===== src/rtl/uart_rx_byte.sv =====
// 8N1 UART byte receiver: 16x oversampling with a 3-sample majority vote at mid-bit.
// Define UART_RX_PARITY_EN to receive 8E1 frames and report even-parity mismatches on parity_err.
//
// state     | meaning
// ----------+-----------------------------------------------------------
// IDLE      | line idle, tick counters held at 0, waiting for falling edge
// START     | validating the start bit; a high majority is a false start
// DATA      | shifting in 8 data bits, LSB first
// PARITY    | sampling the even-parity bit (UART_RX_PARITY_EN only)
// STOP      | sampling the stop bit; result decided at subtick 9
// WAIT_HIGH | after a framing error, wait for the line to return high
module uart_rx_byte #(
    parameter int CLK_FREQ = 50000000
) (
    input  logic       clk,
    input  logic       rst_n,
    input  logic       uart_rx,
    input  logic [2:0] baud_set,
    output logic [7:0] byte_out,
    output logic       uart_rx_done,
    output logic       frame_err,
    output logic       parity_err
);

    typedef enum logic [2:0] {
        IDLE,
        START,
        DATA,
`ifdef UART_RX_PARITY_EN
        PARITY,
`endif
        STOP,
        WAIT_HIGH
    } state_t;

    localparam logic [15:0] DIV_2400   = 16'(CLK_FREQ / (2400 * 16));
    localparam logic [15:0] DIV_4800   = 16'(CLK_FREQ / (4800 * 16));
    localparam logic [15:0] DIV_9600   = 16'(CLK_FREQ / (9600 * 16));
    localparam logic [15:0] DIV_19200  = 16'(CLK_FREQ / (19200 * 16));
    localparam logic [15:0] DIV_38400  = 16'(CLK_FREQ / (38400 * 16));
    localparam logic [15:0] DIV_57600  = 16'(CLK_FREQ / (57600 * 16));
    localparam logic [15:0] DIV_115200 = 16'(CLK_FREQ / (115200 * 16));
    localparam logic [15:0] DIV_230400 = 16'(CLK_FREQ / (230400 * 16));

    state_t      r_state;
    state_t      w_state_nxt;

    logic        r_sync1;
    logic        r_sync2;
    logic        r_prev;
    logic [2:0]  r_baud;
    logic [15:0] r_div_cnt;
    logic [3:0]  r_subtick;
    logic [2:0]  r_bit_idx;
    logic [1:0]  r_samp;
    logic [7:0]  r_shift;
    logic [7:0]  r_byte_out;
    logic        r_done;
    logic        r_frame_err;
`ifdef UART_RX_PARITY_EN
    logic        r_par_bit;
    logic        r_parity_err;
`endif

    logic [15:0] w_div;
    logic        w_fall;
    logic        w_run;
    logic        w_tick;
    logic        w_mid_tick;
    logic        w_end_tick;
    logic        w_maj;

    always_comb begin
        w_div = DIV_2400;
        case (r_baud)
            3'd0: w_div = DIV_2400;
            3'd1: w_div = DIV_4800;
            3'd2: w_div = DIV_9600;
            3'd3: w_div = DIV_19200;
            3'd4: w_div = DIV_38400;
            3'd5: w_div = DIV_57600;
            3'd6: w_div = DIV_115200;
            3'd7: w_div = DIV_230400;
            default: w_div = DIV_2400;
        endcase
    end

    assign w_fall     = r_prev & ~r_sync2;
    assign w_run      = (r_state != IDLE) && (r_state != WAIT_HIGH);
    assign w_tick     = w_run && (r_div_cnt == (w_div - 16'd1));
    assign w_mid_tick = w_tick && (r_subtick == 4'd9);
    assign w_end_tick = w_tick && (r_subtick == 4'd15);
    // samples 7 and 8 are registered; sample 9 is the live synced line at the subtick-9 tick
    assign w_maj      = (r_samp[0] & r_samp[1]) | (r_samp[0] & r_sync2) | (r_samp[1] & r_sync2);

    always_ff @(posedge clk) begin
        if (!rst_n) begin
            r_state <= IDLE;
        end else begin
            r_state <= w_state_nxt;
        end
    end

    always_comb begin
        w_state_nxt = r_state;
        case (r_state)
            IDLE: begin
                if (w_fall) begin
                    w_state_nxt = START;
                end
            end
            START: begin
                if (w_mid_tick && w_maj) begin
                    w_state_nxt = IDLE;
                end else if (w_end_tick) begin
                    w_state_nxt = DATA;
                end
            end
            DATA: begin
                if (w_end_tick && (r_bit_idx == 3'd7)) begin
`ifdef UART_RX_PARITY_EN
                    w_state_nxt = PARITY;
`else
                    w_state_nxt = STOP;
`endif
                end
            end
`ifdef UART_RX_PARITY_EN
            PARITY: begin
                if (w_end_tick) begin
                    w_state_nxt = STOP;
                end
            end
`endif
            STOP: begin
                if (w_mid_tick) begin
                    w_state_nxt = w_maj ? IDLE : WAIT_HIGH;
                end
            end
            WAIT_HIGH: begin
                if (r_sync2) begin
                    w_state_nxt = IDLE;
                end
            end
            default: w_state_nxt = IDLE;
        endcase
    end

    always_ff @(posedge clk) begin
        if (!rst_n) begin
            r_sync1     <= 1'b1;
            r_sync2     <= 1'b1;
            r_prev      <= 1'b1;
            r_baud      <= 3'd0;
            r_div_cnt   <= 16'd0;
            r_subtick   <= 4'd0;
            r_bit_idx   <= 3'd0;
            r_samp      <= 2'b00;
            r_shift     <= 8'h00;
            r_byte_out  <= 8'h00;
            r_done      <= 1'b0;
            r_frame_err <= 1'b0;
        end else begin
            r_sync1     <= uart_rx;
            r_sync2     <= r_sync1;
            r_prev      <= r_sync2;
            r_done      <= 1'b0;
            r_frame_err <= 1'b0;

            if (!w_run) begin
                r_div_cnt <= 16'd0;
                r_subtick <= 4'd0;
                r_bit_idx <= 3'd0;
                if ((r_state == IDLE) && w_fall) begin
                    r_baud <= baud_set;
                end
            end else if (w_tick) begin
                r_div_cnt <= 16'd0;
                r_subtick <= r_subtick + 4'd1;
            end else begin
                r_div_cnt <= r_div_cnt + 16'd1;
            end

            if (w_tick && (r_subtick == 4'd7)) begin
                r_samp[0] <= r_sync2;
            end
            if (w_tick && (r_subtick == 4'd8)) begin
                r_samp[1] <= r_sync2;
            end

            if ((r_state == DATA) && w_mid_tick) begin
                r_shift <= {w_maj, r_shift[7:1]};
            end
            if ((r_state == DATA) && w_end_tick) begin
                r_bit_idx <= r_bit_idx + 3'd1;
            end

            if ((r_state == STOP) && w_mid_tick) begin
                if (w_maj) begin
                    r_byte_out <= r_shift;
                    r_done     <= 1'b1;
                end else begin
                    r_frame_err <= 1'b1;
                end
            end
        end
    end

`ifdef UART_RX_PARITY_EN
    always_ff @(posedge clk) begin
        if (!rst_n) begin
            r_par_bit    <= 1'b0;
            r_parity_err <= 1'b0;
        end else begin
            r_parity_err <= 1'b0;
            if ((r_state == PARITY) && w_mid_tick) begin
                r_par_bit <= w_maj;
            end
            // a framing error suppresses the parity report
            if ((r_state == STOP) && w_mid_tick && w_maj) begin
                r_parity_err <= r_par_bit ^ (^r_shift);
            end
        end
    end

    assign parity_err = r_parity_err;
`else
    assign parity_err = 1'b0;
`endif

    assign byte_out     = r_byte_out;
    assign uart_rx_done = r_done;
    assign frame_err    = r_frame_err;

endmodule


===== config.mk =====
export PLATFORM = ihp-sg13g2
export DESIGN_NAME = uart_rx_byte
export DESIGN_NICKNAME = d
export VERILOG_FILES = /design/src/rtl/uart_rx_byte.sv
export SDC_FILE = /design/constraint.sdc
export NUM_CORES = 1
export LEC_CHECK = 0
export BUFFER_PORTS_ARGS = -buffer_cell sg13g2_buf_4
export CAP_MARGIN = 20
export CORE_MARGIN = 20
export CORE_UTILIZATION = 62
export CTS_BUF_LIST = sg13g2_buf_8
export DETAILED_ROUTE_END_ITERATION = 6
export GPL_TIMING_DRIVEN = 0
export PLACE_DENSITY = 0.88
export SYNTH_ARGS = -nofsm -noshare
export SYNTH_HDL_FRONTEND = slang
export SYNTH_SLANG_ARGS = --single-unit

===== constraint.sdc =====
create_clock -name clk -period 2.07 [get_ports clk]
set_input_delay 0.1035 -clock clk [delete_from_list [all_inputs] [get_ports clk]]
set_output_delay 0.1035 -clock clk [all_outputs]
set_load 0.03 [all_outputs]

==> run metrics, run 1 <==
DRC 0; Port Buffer Count 14; clk slew on worst S/H paths about 0.03 ns; largest net degree at the start of global routing 17; site row count 25; Detail Route Antenna Nets 0; Hold Crit Depth 2; CTS tree done; Die X around 140 um; synth unique cells 34; via count 2,595; Fin Setup TNS 0 ns; Post-CTS Hold Buffers 0; synth top area cells dfrbpq_1, mux2_1, nor2_1, xnor2_1, and2_1; TritonCTS Sinks 63; post-cts sizing count 0; fin crit share roughly nine tenths; nets 459; Post-CTS Setup Inserts 0; Leak roughly 180 nW; Clock Latency Late Sink around 0.22 ns; Layout Cells excl Fill 452; final HPWL from detailed placement 7.27 mm; DR pass1 iterations 4; critical path launch point type flop; most frequent cell after synthesis dfrbpq_1; sequential group share of total power 62.5%; Slew HR ~86%; CP max FO 8; GRT Overall Usage under 10%; Synth Warn # 1; max-slew violations 0; failing checks fanout limit; Final Hold Viols 0; final setup vio count 0; status finished, violations left; vias per cell roughly 5.7; FF+latch count, synth 63; Worst EP required around 2.2 ns; Psw between 300 and 400 uW; CP max-delay cell nor4_2; clock skew ~0.0064 ns; Tightest Pin Transition 0.361 ns; Antenna Cells 0; WL/cell about 21 um; initial antenna violation count 0; Placed Instances about 430; first-pass GRT wire length about 16 mm; Final min period 1.86 ns; Peak Freq about 540 MHz; critical path, cell by cell nor4_2 -> and3_2 -> a21o_2 -> and4_1 -> nand4_1 -> buf_2 -> buf_1 -> nor3_1 -> mux2_1; Gate Count Post-Synth 350; share of cells above drive strength 1 9.51%; CP peak stage delay around 0.26 ns; R2R Setup Slk roughly 0.21 ns; worst hold path class input port to flop; WL final ~9.6 mm; top-area cell type share of the netlist area approximately half; Pint around 2.3 mW; Hold Path End r_sync1$_SDFF_PN1_; Clock Path Buffers 2; Seq/Total Area, Yosys 51.3%; crit path setup slack, layout about 0.21 ns; Max VDD drop 5.90 mV; DR iter-0 viols roughly 170; core area between 0.009 and 0.01 mm2; H-tree depth 4; Placer Congestion between 0.4 and 0.5; Comb power frac 3.0%; vias in the first global route about 2,600; Clk pwr share roughly 35%; die area 0.0192 mm2; Worst EP arrival 1.97 ns; post-synth top area cell dfrbpq_1; synth cell count leaders dfrbpq_1, nor2_1, nand2_1; synth-to-layout area growth 18.6%; Post-Place Worst Slack around 0.24 ns; GRT overflow 0; Main synth FF type dfrbpq_1; Multi-input gate area 0.00269 mm2; worst setup path start w_div[0]$_DFF_P_; reg-to-reg startpoint w_div[0]$_DFF_P_; max-fanout violation count 1; DP Area about 0.0067 mm2; CTS Buf Count 17; syn_area_per_cell 17.2 um2; Well-Tap Cells 0; RSZ-0062 raised after global routing no; IO Count 17; R2R cell count 9; Cell Pwr Density 373 mW/mm2; clk root buf buf_8; Max Cap Viol 0; DIE HEIGHT between 100 and 150 um; Worst R2R End r_subtick[3]$_SDFFE_PN0P_; Hold Crit Start uart_rx; filler instances about 380; final instance area 0.00714 mm2; critical path class flop to flop; Worst setup EP type flop; FF/Latch Area between 0.003 and 0.004 mm2; Post-Syn Area about 0.0060 mm2; Switching Share 14.6%; Starting Density about two thirds
## power groups by stage
stage	clock, mW	sequential, mW	combinational (mW)
floorplan	0	1.68	0.0550
global placement	0	1.68	0.0683
detailed placement	0	1.68	0.0752
CTS	0.941	1.67	0.0762
global route	0.979	1.67	0.0891
finish	0.921	1.67	0.0792
## worst max-delay path by stage
stage	endpoint	slack, ns
3_5_place_dp	r_subtick[3]$_SDFFE_PN0P_	0.24
3_3_place_gp	r_shift[0]$_SDFFE_PN0P_	0.38
6_report	r_subtick[3]$_SDFFE_PN0P_	0.21
4_1_cts	r_subtick[3]$_SDFFE_PN0P_	0.22
2_1_floorplan	r_shift[3]$_SDFFE_PN0P_	0.55
5_1_grt	r_div_cnt[7]$_SDFF_PP0_	0.05
## final cells by class
| type | count | share of cell area, % |
|---|---|---|
| plain buffers | 12 | 1.50 |
| clock buffers | 17 | 5.62 |
| clock inverters | 1 | 0.0763 |
| inverters | 22 | 1.68 |
| multi-input cells | 251 | 37.7 |
| flip-flops and latches | 63 | 43.2 |
| tie cells | 64 | 6.51 |
| repair buffers | 22 | 3.66 |
## state kept, by name, indices dropped and copies added, names as in the netlist
name and flops:
byte_out 8, frame_err 1, r_baud 3, r_bit_idx 3, r_div_cnt 16, r_prev 1
r_samp 2, r_shift 8, r_state 3, r_subtick 4, r_sync1 1, r_sync2 1
uart_rx_done 1, w_div 11
## cell families after synthesis
| kind of cell | after synthesis | share of synthesized area, % |
|---|---|---|
| AND/OR/NAND/NOR | 166 | 25.6 |
| flip-flops | 63 | 51.3 |
| AO/OA/AOI/OAI | 37 | 6.27 |
| buffers and inverters | 34 | 3.77 |
| XOR/XNOR | 26 | 6.27 |
| multiplexers | 22 | 6.63 |
| other | 2 | 0.241 |
## per-stage QoR
| stage | hold slack, ns | utilization [%] | total power, mW |
|---|---|---|---|
| after floorplan | 0.200 | - | 1.73 |
| after global placement | 0.261 | 72.1 | 1.75 |
| after detailed placement | 0.265 | 72.7 | 1.75 |
| after CTS | 0.0333 | 77.1 | 2.68 |
| after global routing | 0.0218 | 77.1 | 2.73 |
| final | 0.0424 | 77.1 | 2.67 |
## critical path: cells and delay by family, from the launching register on
family                 cells  cell delay (ns)
AND/OR/NAND/NOR            5             0.94
AO/OA/AOI/OAI              1             0.13
flip-flops                 1             0.22
multiplexers               1             0.18
buffers and inverters      2             0.29
## routing by layer
metal	wire length, um	global-route usage (%)
Metal2	5220	19.4
Metal4	475	0.0725
Metal5	0	0
Metal3	3890	10.6
## cell usage in the layout (no fill, tap or decap), types with 2 or more instances in the layout
master    synthesis  routed
nand3_1          16      16
buf_8             0      17
buf_2             3       3
and4_1            5       5
xor2_1            8       8
buf_4             2      16
or4_1             3       3
o21ai_1          16      16
a21o_1            4       4
buf_1             7      15
nand2_1          25      25
nor4_1            8       8
or3_1             3       3
nand3b_1          3       3
nor4_2            2       2
inv_1            22      23
a221oi_1          3       3
mux2_1           22      22
a21oi_1          12      12
xnor2_1          18      18
nor3_1           11      11
tiehi             1      63
nand2b_1          5       5
nand4_1          12      12
nor2_1           37      37
nor2b_1          11      11
dfrbpq_1         63      63
and2_1           21      21
(Power assumes the default switching activity.)
==> inputs of run 2 (changes only) <==
- CORE_MARGIN: 20 -> default
==> run 2 against run 1 <==
The run still ends with fanout limit unresolved. Count of clock-buffer cells in the layout unchanged. Clock skew decreased by 0.0020 ns. Critical path depth unchanged. Sequential share of layout area unchanged. Worst setup slack improved by 0.011 ns. Flip-flop and latch count unchanged. Via count increased by 1.9%. Total power about the same. Global-route usage increased by 0.65 points. Combinational power decreased by 2.9%. Sequential power about the same. Fmax increased by 0.58%. Critical endpoint unchanged. Highest routed layer unchanged.
==> run metrics, run 2 (synthesized netlist as in run 1, its figures left out) <==
Worst EP required roughly 2.2 ns; worst hold path class input port to flop; Slew HR a little over four fifths; Worst setup EP type flop; Clock Latency Late Sink around 0.22 ns; Peak Freq roughly 540 MHz; vias in the first global route 2,680; nets around 460; Port Buffer Count 14; initial antenna violation count 0; critical path launch point type flop; RSZ-0062 raised after global routing no; Util after Layout between 70% and 80%; vias per cell roughly 5.9; filler instances 380; Post-CTS Hold Buffers 0; final HPWL from detailed placement ~7 mm; DR iter-0 viols approximately 180; Well-Tap Cells 0; WL final 9.56 mm; final instance area around 0.0071 mm2; max-slew violations 0; Worst EP arrival 1.95 ns; fin crit share slightly below 90%; final setup vio count 0; clk root buf buf_8; clock skew around 0.0044 ns; Max VDD drop 3.23 mV; commonest cells after routing, fill and taps aside dfrbpq_1, tiehi, nor2_1, nand2_1, inv_1; critical path class flop to flop; share of cells above drive strength 1 under 10%; GRT overflow 0; Max Cap Viol 0; core area slightly above 0.009 mm2; DIE HEIGHT ~130 um; max-fanout violation count 1; DR pass1 iterations 4; DRC 0; largest register by flop count r_div_cnt; Placer Congestion between 0.4 and 0.5; DP Area about 0.0067 mm2; clk slew on worst S/H paths roughly 0.03 ns; Hold WS ~0.047 ns; Final min period approximately 1.8 ns; H-tree depth 4; site row count 25; TritonCTS Sinks 63; Leak 176 nW; post-cts sizing count 0; first-pass GRT wire length 15.6 mm; Post-CTS Setup Inserts 0; largest net degree at the start of global routing 17; Tightest Pin Transition 0.416 ns; total chip power about 2.7 mW; Clock Path Buffers 2; CTS Buf Count 17; IO Count 17; GRT Overall Usage under 10%; via count 2,645; Final Hold Viols 0; CTS tree done; Antenna Cells 0; synth-to-layout area growth 18.6%; die area roughly 0.018 mm2; Starting Density 65.1%; Detail Route Antenna Nets 0; Die X ~130 um; failing checks fanout limit; Cell Pwr Density ~370 mW/mm2; status finished, violations left; WL/cell 21.1 um; Fin Setup TNS 0 ns; Largest register FFs 16; CP max FO 8
run 2: cell counts in the layout (fill, tap and decap cells not counted):
Identical to the previous run, type by type.
run 2: per-stage QoR:
stage	worst slack [ns]	std cells
detailed placement	0.252	434
global route	0.0615	452
finish	0.220	452
global placement	0.363	426
CTS	0.241	452
floorplan	0.547	412
run 2: power by group:
group	switching, mW	total [mW]	internal (mW)
sequential	0.0117	1.67	1.65
clock	0.328	0.924	0.597
combinational	0.0500	0.0769	0.0268
run 2: path summary, 6_finish.rpt:
| path | startpoint | end | slack (ns) | cells after the start |
|---|---|---|---|---|
| worst min register to register | r_sync1$_SDFF_PN1_ | r_sync2$_SDFF_PN1_ | 0.28 | 1 |
| worst max-delay path | w_div[0]$_DFF_P_ | r_subtick[3]$_SDFFE_PN0P_ | 0.22 | 9 |
| worst max register to register | w_div[0]$_DFF_P_ | r_subtick[3]$_SDFFE_PN0P_ | 0.22 | 9 |
| worst min-delay path | uart_rx | r_sync1$_SDFF_PN1_ | 0.05 | 2 |
run 2: layout make-up:
| class | count | area [um2] | share of cell area [%] |
|---|---|---|---|
| Sequential cell | 63 | 3090 | 43.2 |
| Multi-Input combinational cell | 251 | 2690 | 37.7 |
| Tie cell | 64 | 464 | 6.51 |
| Clock buffer | 17 | 401 | 5.62 |
| Timing Repair Buffer | 22 | 261 | 3.66 |
| Inverter | 22 | 120 | 1.68 |
| Buffer | 12 | 107 | 1.50 |
| Clock inverter | 1 | 5.44 | 0.0763 |
run 2: layer usage:
layer / up-vias / GRT usage [%] / wire length (um)
Metal2: 1182 / 19.9 / 5210
Metal5: - / 0 / 0
Metal3: 77 / 12.5 / 3980
Metal4: 0 / 0.105 / 371
Metal1: 1386 / - / -
run 2: worst max-delay path, stage by stage (launching register included):
cell      delay, ns
dfrbpq_1       0.22
nor4_2         0.24
and3_2         0.23
a21o_2         0.12
and4_1         0.15
nand4_1        0.14
buf_2          0.13
buf_1          0.16
nor3_1         0.16
mux2_1         0.18
==> inputs of run 3 (changes only) <==
- CORE_UTILIZATION: 62 -> 60
- CTS_BUF_LIST: sg13g2_buf_8 -> default
- PLACE_DENSITY: 0.88 -> 0.86
==> run 3 against run 2 <==
The run still ends with fanout limit unresolved. Non-clock buffer count is 2 higher. Worst setup slack better by 0.0036 ns. Sequential power hardly changed. Total power is 0.80% lower. Die area is 2.5% higher. Combinational power is 2.7% higher. Clock skew is 0.0017 ns higher. Sequential share of layout area is 0.14 points lower. Fmax is 0.20% higher. Design area is 0.33% higher. Worst hold slack better by 0.013 ns. Count of clock-buffer cells in the layout stayed put. Highest routed layer is now Metal5.
==> run metrics, run 3 (synthesized netlist as in run 1, its figures left out) <==
status finished, violations left; failing checks fanout limit; Max VDD drop 4.75 mV; vias in the first global route between 2,000 and 3,000; post-cts sizing count 0; first-pass GRT wire length 15.6 mm; H-tree depth 4; DR iter-0 viols 202; Post-Place Worst Slack around 0.24 ns; Clk pwr share 34.1%; initial antenna violation count 0; worst hold path class input port to flop; nets between 400 and 500; Post-CTS Setup Inserts 0; CTS tree done; Pint between 2 and 2.5 mW; Psw 382 uW; Well-Tap Cells 0; largest net degree at the start of global routing 17; DRC 0; GRT overflow 0; gr busiest metal Metal2; share of cells above drive strength 1 9.47%; Max Cap Viol 0; Clock Path Buffers 2; Worst R2R End r_div_cnt[12]$_SDFF_PP0_; sequential group share of total power between 60 and 70%; Metal4 wire length ~530 um; Comb power frac ~3.0%; grt Metal4 use 0.207%; critical path class flop to flop; Hold Crit Start baud_set[0]; Cell Pwr Density 369 mW/mm2; CP endpoint r_div_cnt[12]$_SDFF_PP0_; total chip power between 2 and 3 mW; TritonCTS Sinks between 60 and 70; via count between 2,000 and 3,000; IO Count 17; Util after Layout between 70% and 80%; GRT Overall Usage 7.78%; core area ~0.0098 mm2; Layout Cells excl Fill approximately 450; final setup vio count 0; Fin Setup TNS 0 ns; Worst EP arrival 2.05 ns; DIE HEIGHT 135 um; Clock Latency Late Sink 0.33 ns; RSZ-0062 raised after global routing no; fin crit share 89.2%; Multi-input gate area roughly 0.0027 mm2; die area between 0.015 and 0.02 mm2; clock skew about 0.0061 ns; reg-to-reg startpoint w_div[0]$_DFF_P_; Hold WS 0.0594 ns; clk slew on worst S/H paths roughly 0.03 ns; DR pass1 iterations 5; Starting Density approximately three fifths; max-fanout violation count 1; DP Area just under 0.007 mm2; Placer Congestion approximately 0.48; Final Hold Viols 0; Worst setup EP type flop; CP max FO 8; R2R Setup Slk ~0.22 ns; synth-to-layout area growth 19.0%; Port Buffer Count 14; WL/cell ~20 um; CTS Buf Count 17; Largest register FFs 16; commonest cells after routing, fill and taps aside dfrbpq_1, tiehi, nor2_1, nand2_1, inv_1; largest register by flop count r_div_cnt; filler instances roughly 440; Antenna Cells 0; Worst EP required 2.27 ns; R2R cell count 9; Metal2 WL between 5 and 6 mm; Leak a little over 200 nW; WL final approximately 9.3 mm; Metal2 Track Usage GR a little over a fifth; FF/Latch Area roughly 0.0031 mm2; crit path setup slack, layout 0.224 ns; Placed Instances around 430; final HPWL from detailed placement slightly below 7 mm; site row count 26; critical path launch point type flop; Metal3 WL post-DR approximately 3.6 mm; Switching Share roughly 14%; worst setup path start w_div[0]$_DFF_P_; vias per cell 5.83; global routing usage on Metal3 a little over a tenth; Slew HR around 86%; Peak Freq around 540 MHz; max-slew violations 0; Tightest Pin Transition 0.339 ns; Die X around 140 um; final instance area between 0.007 and 0.008 mm2; clk root buf buf_4; Final min period approximately 1.8 ns; Detail Route Antenna Nets 0
[run 3: changes by cell type in the layout (fill, tap and decap cells not counted), sizes merged]
cell,previous run,this run
dlygate4sd3,0,2
[run 3: worst min path at each step]
stage / end / cells past startpoint / slack, ns
4_1_cts: w_div[8]$_SDFF_PP0_ / 4 / 0.05
3_5_place_dp: r_sync2$_SDFF_PN1_ / 1 / 0.26
3_3_place_gp: r_sync2$_SDFF_PN1_ / 1 / 0.26
2_1_floorplan: r_sync1$_SDFF_PN1_ / 1 / 0.20
5_1_grt: w_div[8]$_SDFF_PP0_ / 4 / 0.07
6_report: w_div[8]$_SDFF_PP0_ / 4 / 0.06
[run 3: layer usage]
metal | vias to the layer above | share of wire, %
Metal5 | - | 0.032
Metal4 | 2 | 5.7
Metal3 | 77 | 39
Metal2 | 1174 | 55
Metal1 | 1396 | -
[run 3: final cells by class]
type,instances,area share [%]
clock buffer,17,5.47
multi-input combinational,251,37.6
timing repair buffer,24,4.10
inverter,22,1.67
buffer,12,1.49
clock inverter,1,0.0760
tie,64,6.49
sequential,63,43.1
[run 3: power groups by stage]
stage	clock network, mW	registers, mW	logic (mW)
finish	0.903	1.66	0.0790
detailed placement	0	1.68	0.0741
global placement	0	1.68	0.0688
CTS	0.923	1.66	0.0772
global route	0.976	1.66	0.0910
floorplan	0	1.68	0.0550
[run 3: what timing repair did]
action / CTS / global route
hold buffers: 2 / 0
endpoints found under the setup margin: 0 / 0
hold endpoints to repair: 2 / 0
[run 3: critical path: stages, from the launching register on]
cell	delay [ns]
dfrbpq_1	0.22
or4_1	0.27
nor3_2	0.18
or4_1	0.14
nand4_1	0.19
nand4_1	0.10
nand2_1	0.21
buf_1	0.15
buf_1	0.16
nor2_1	0.10
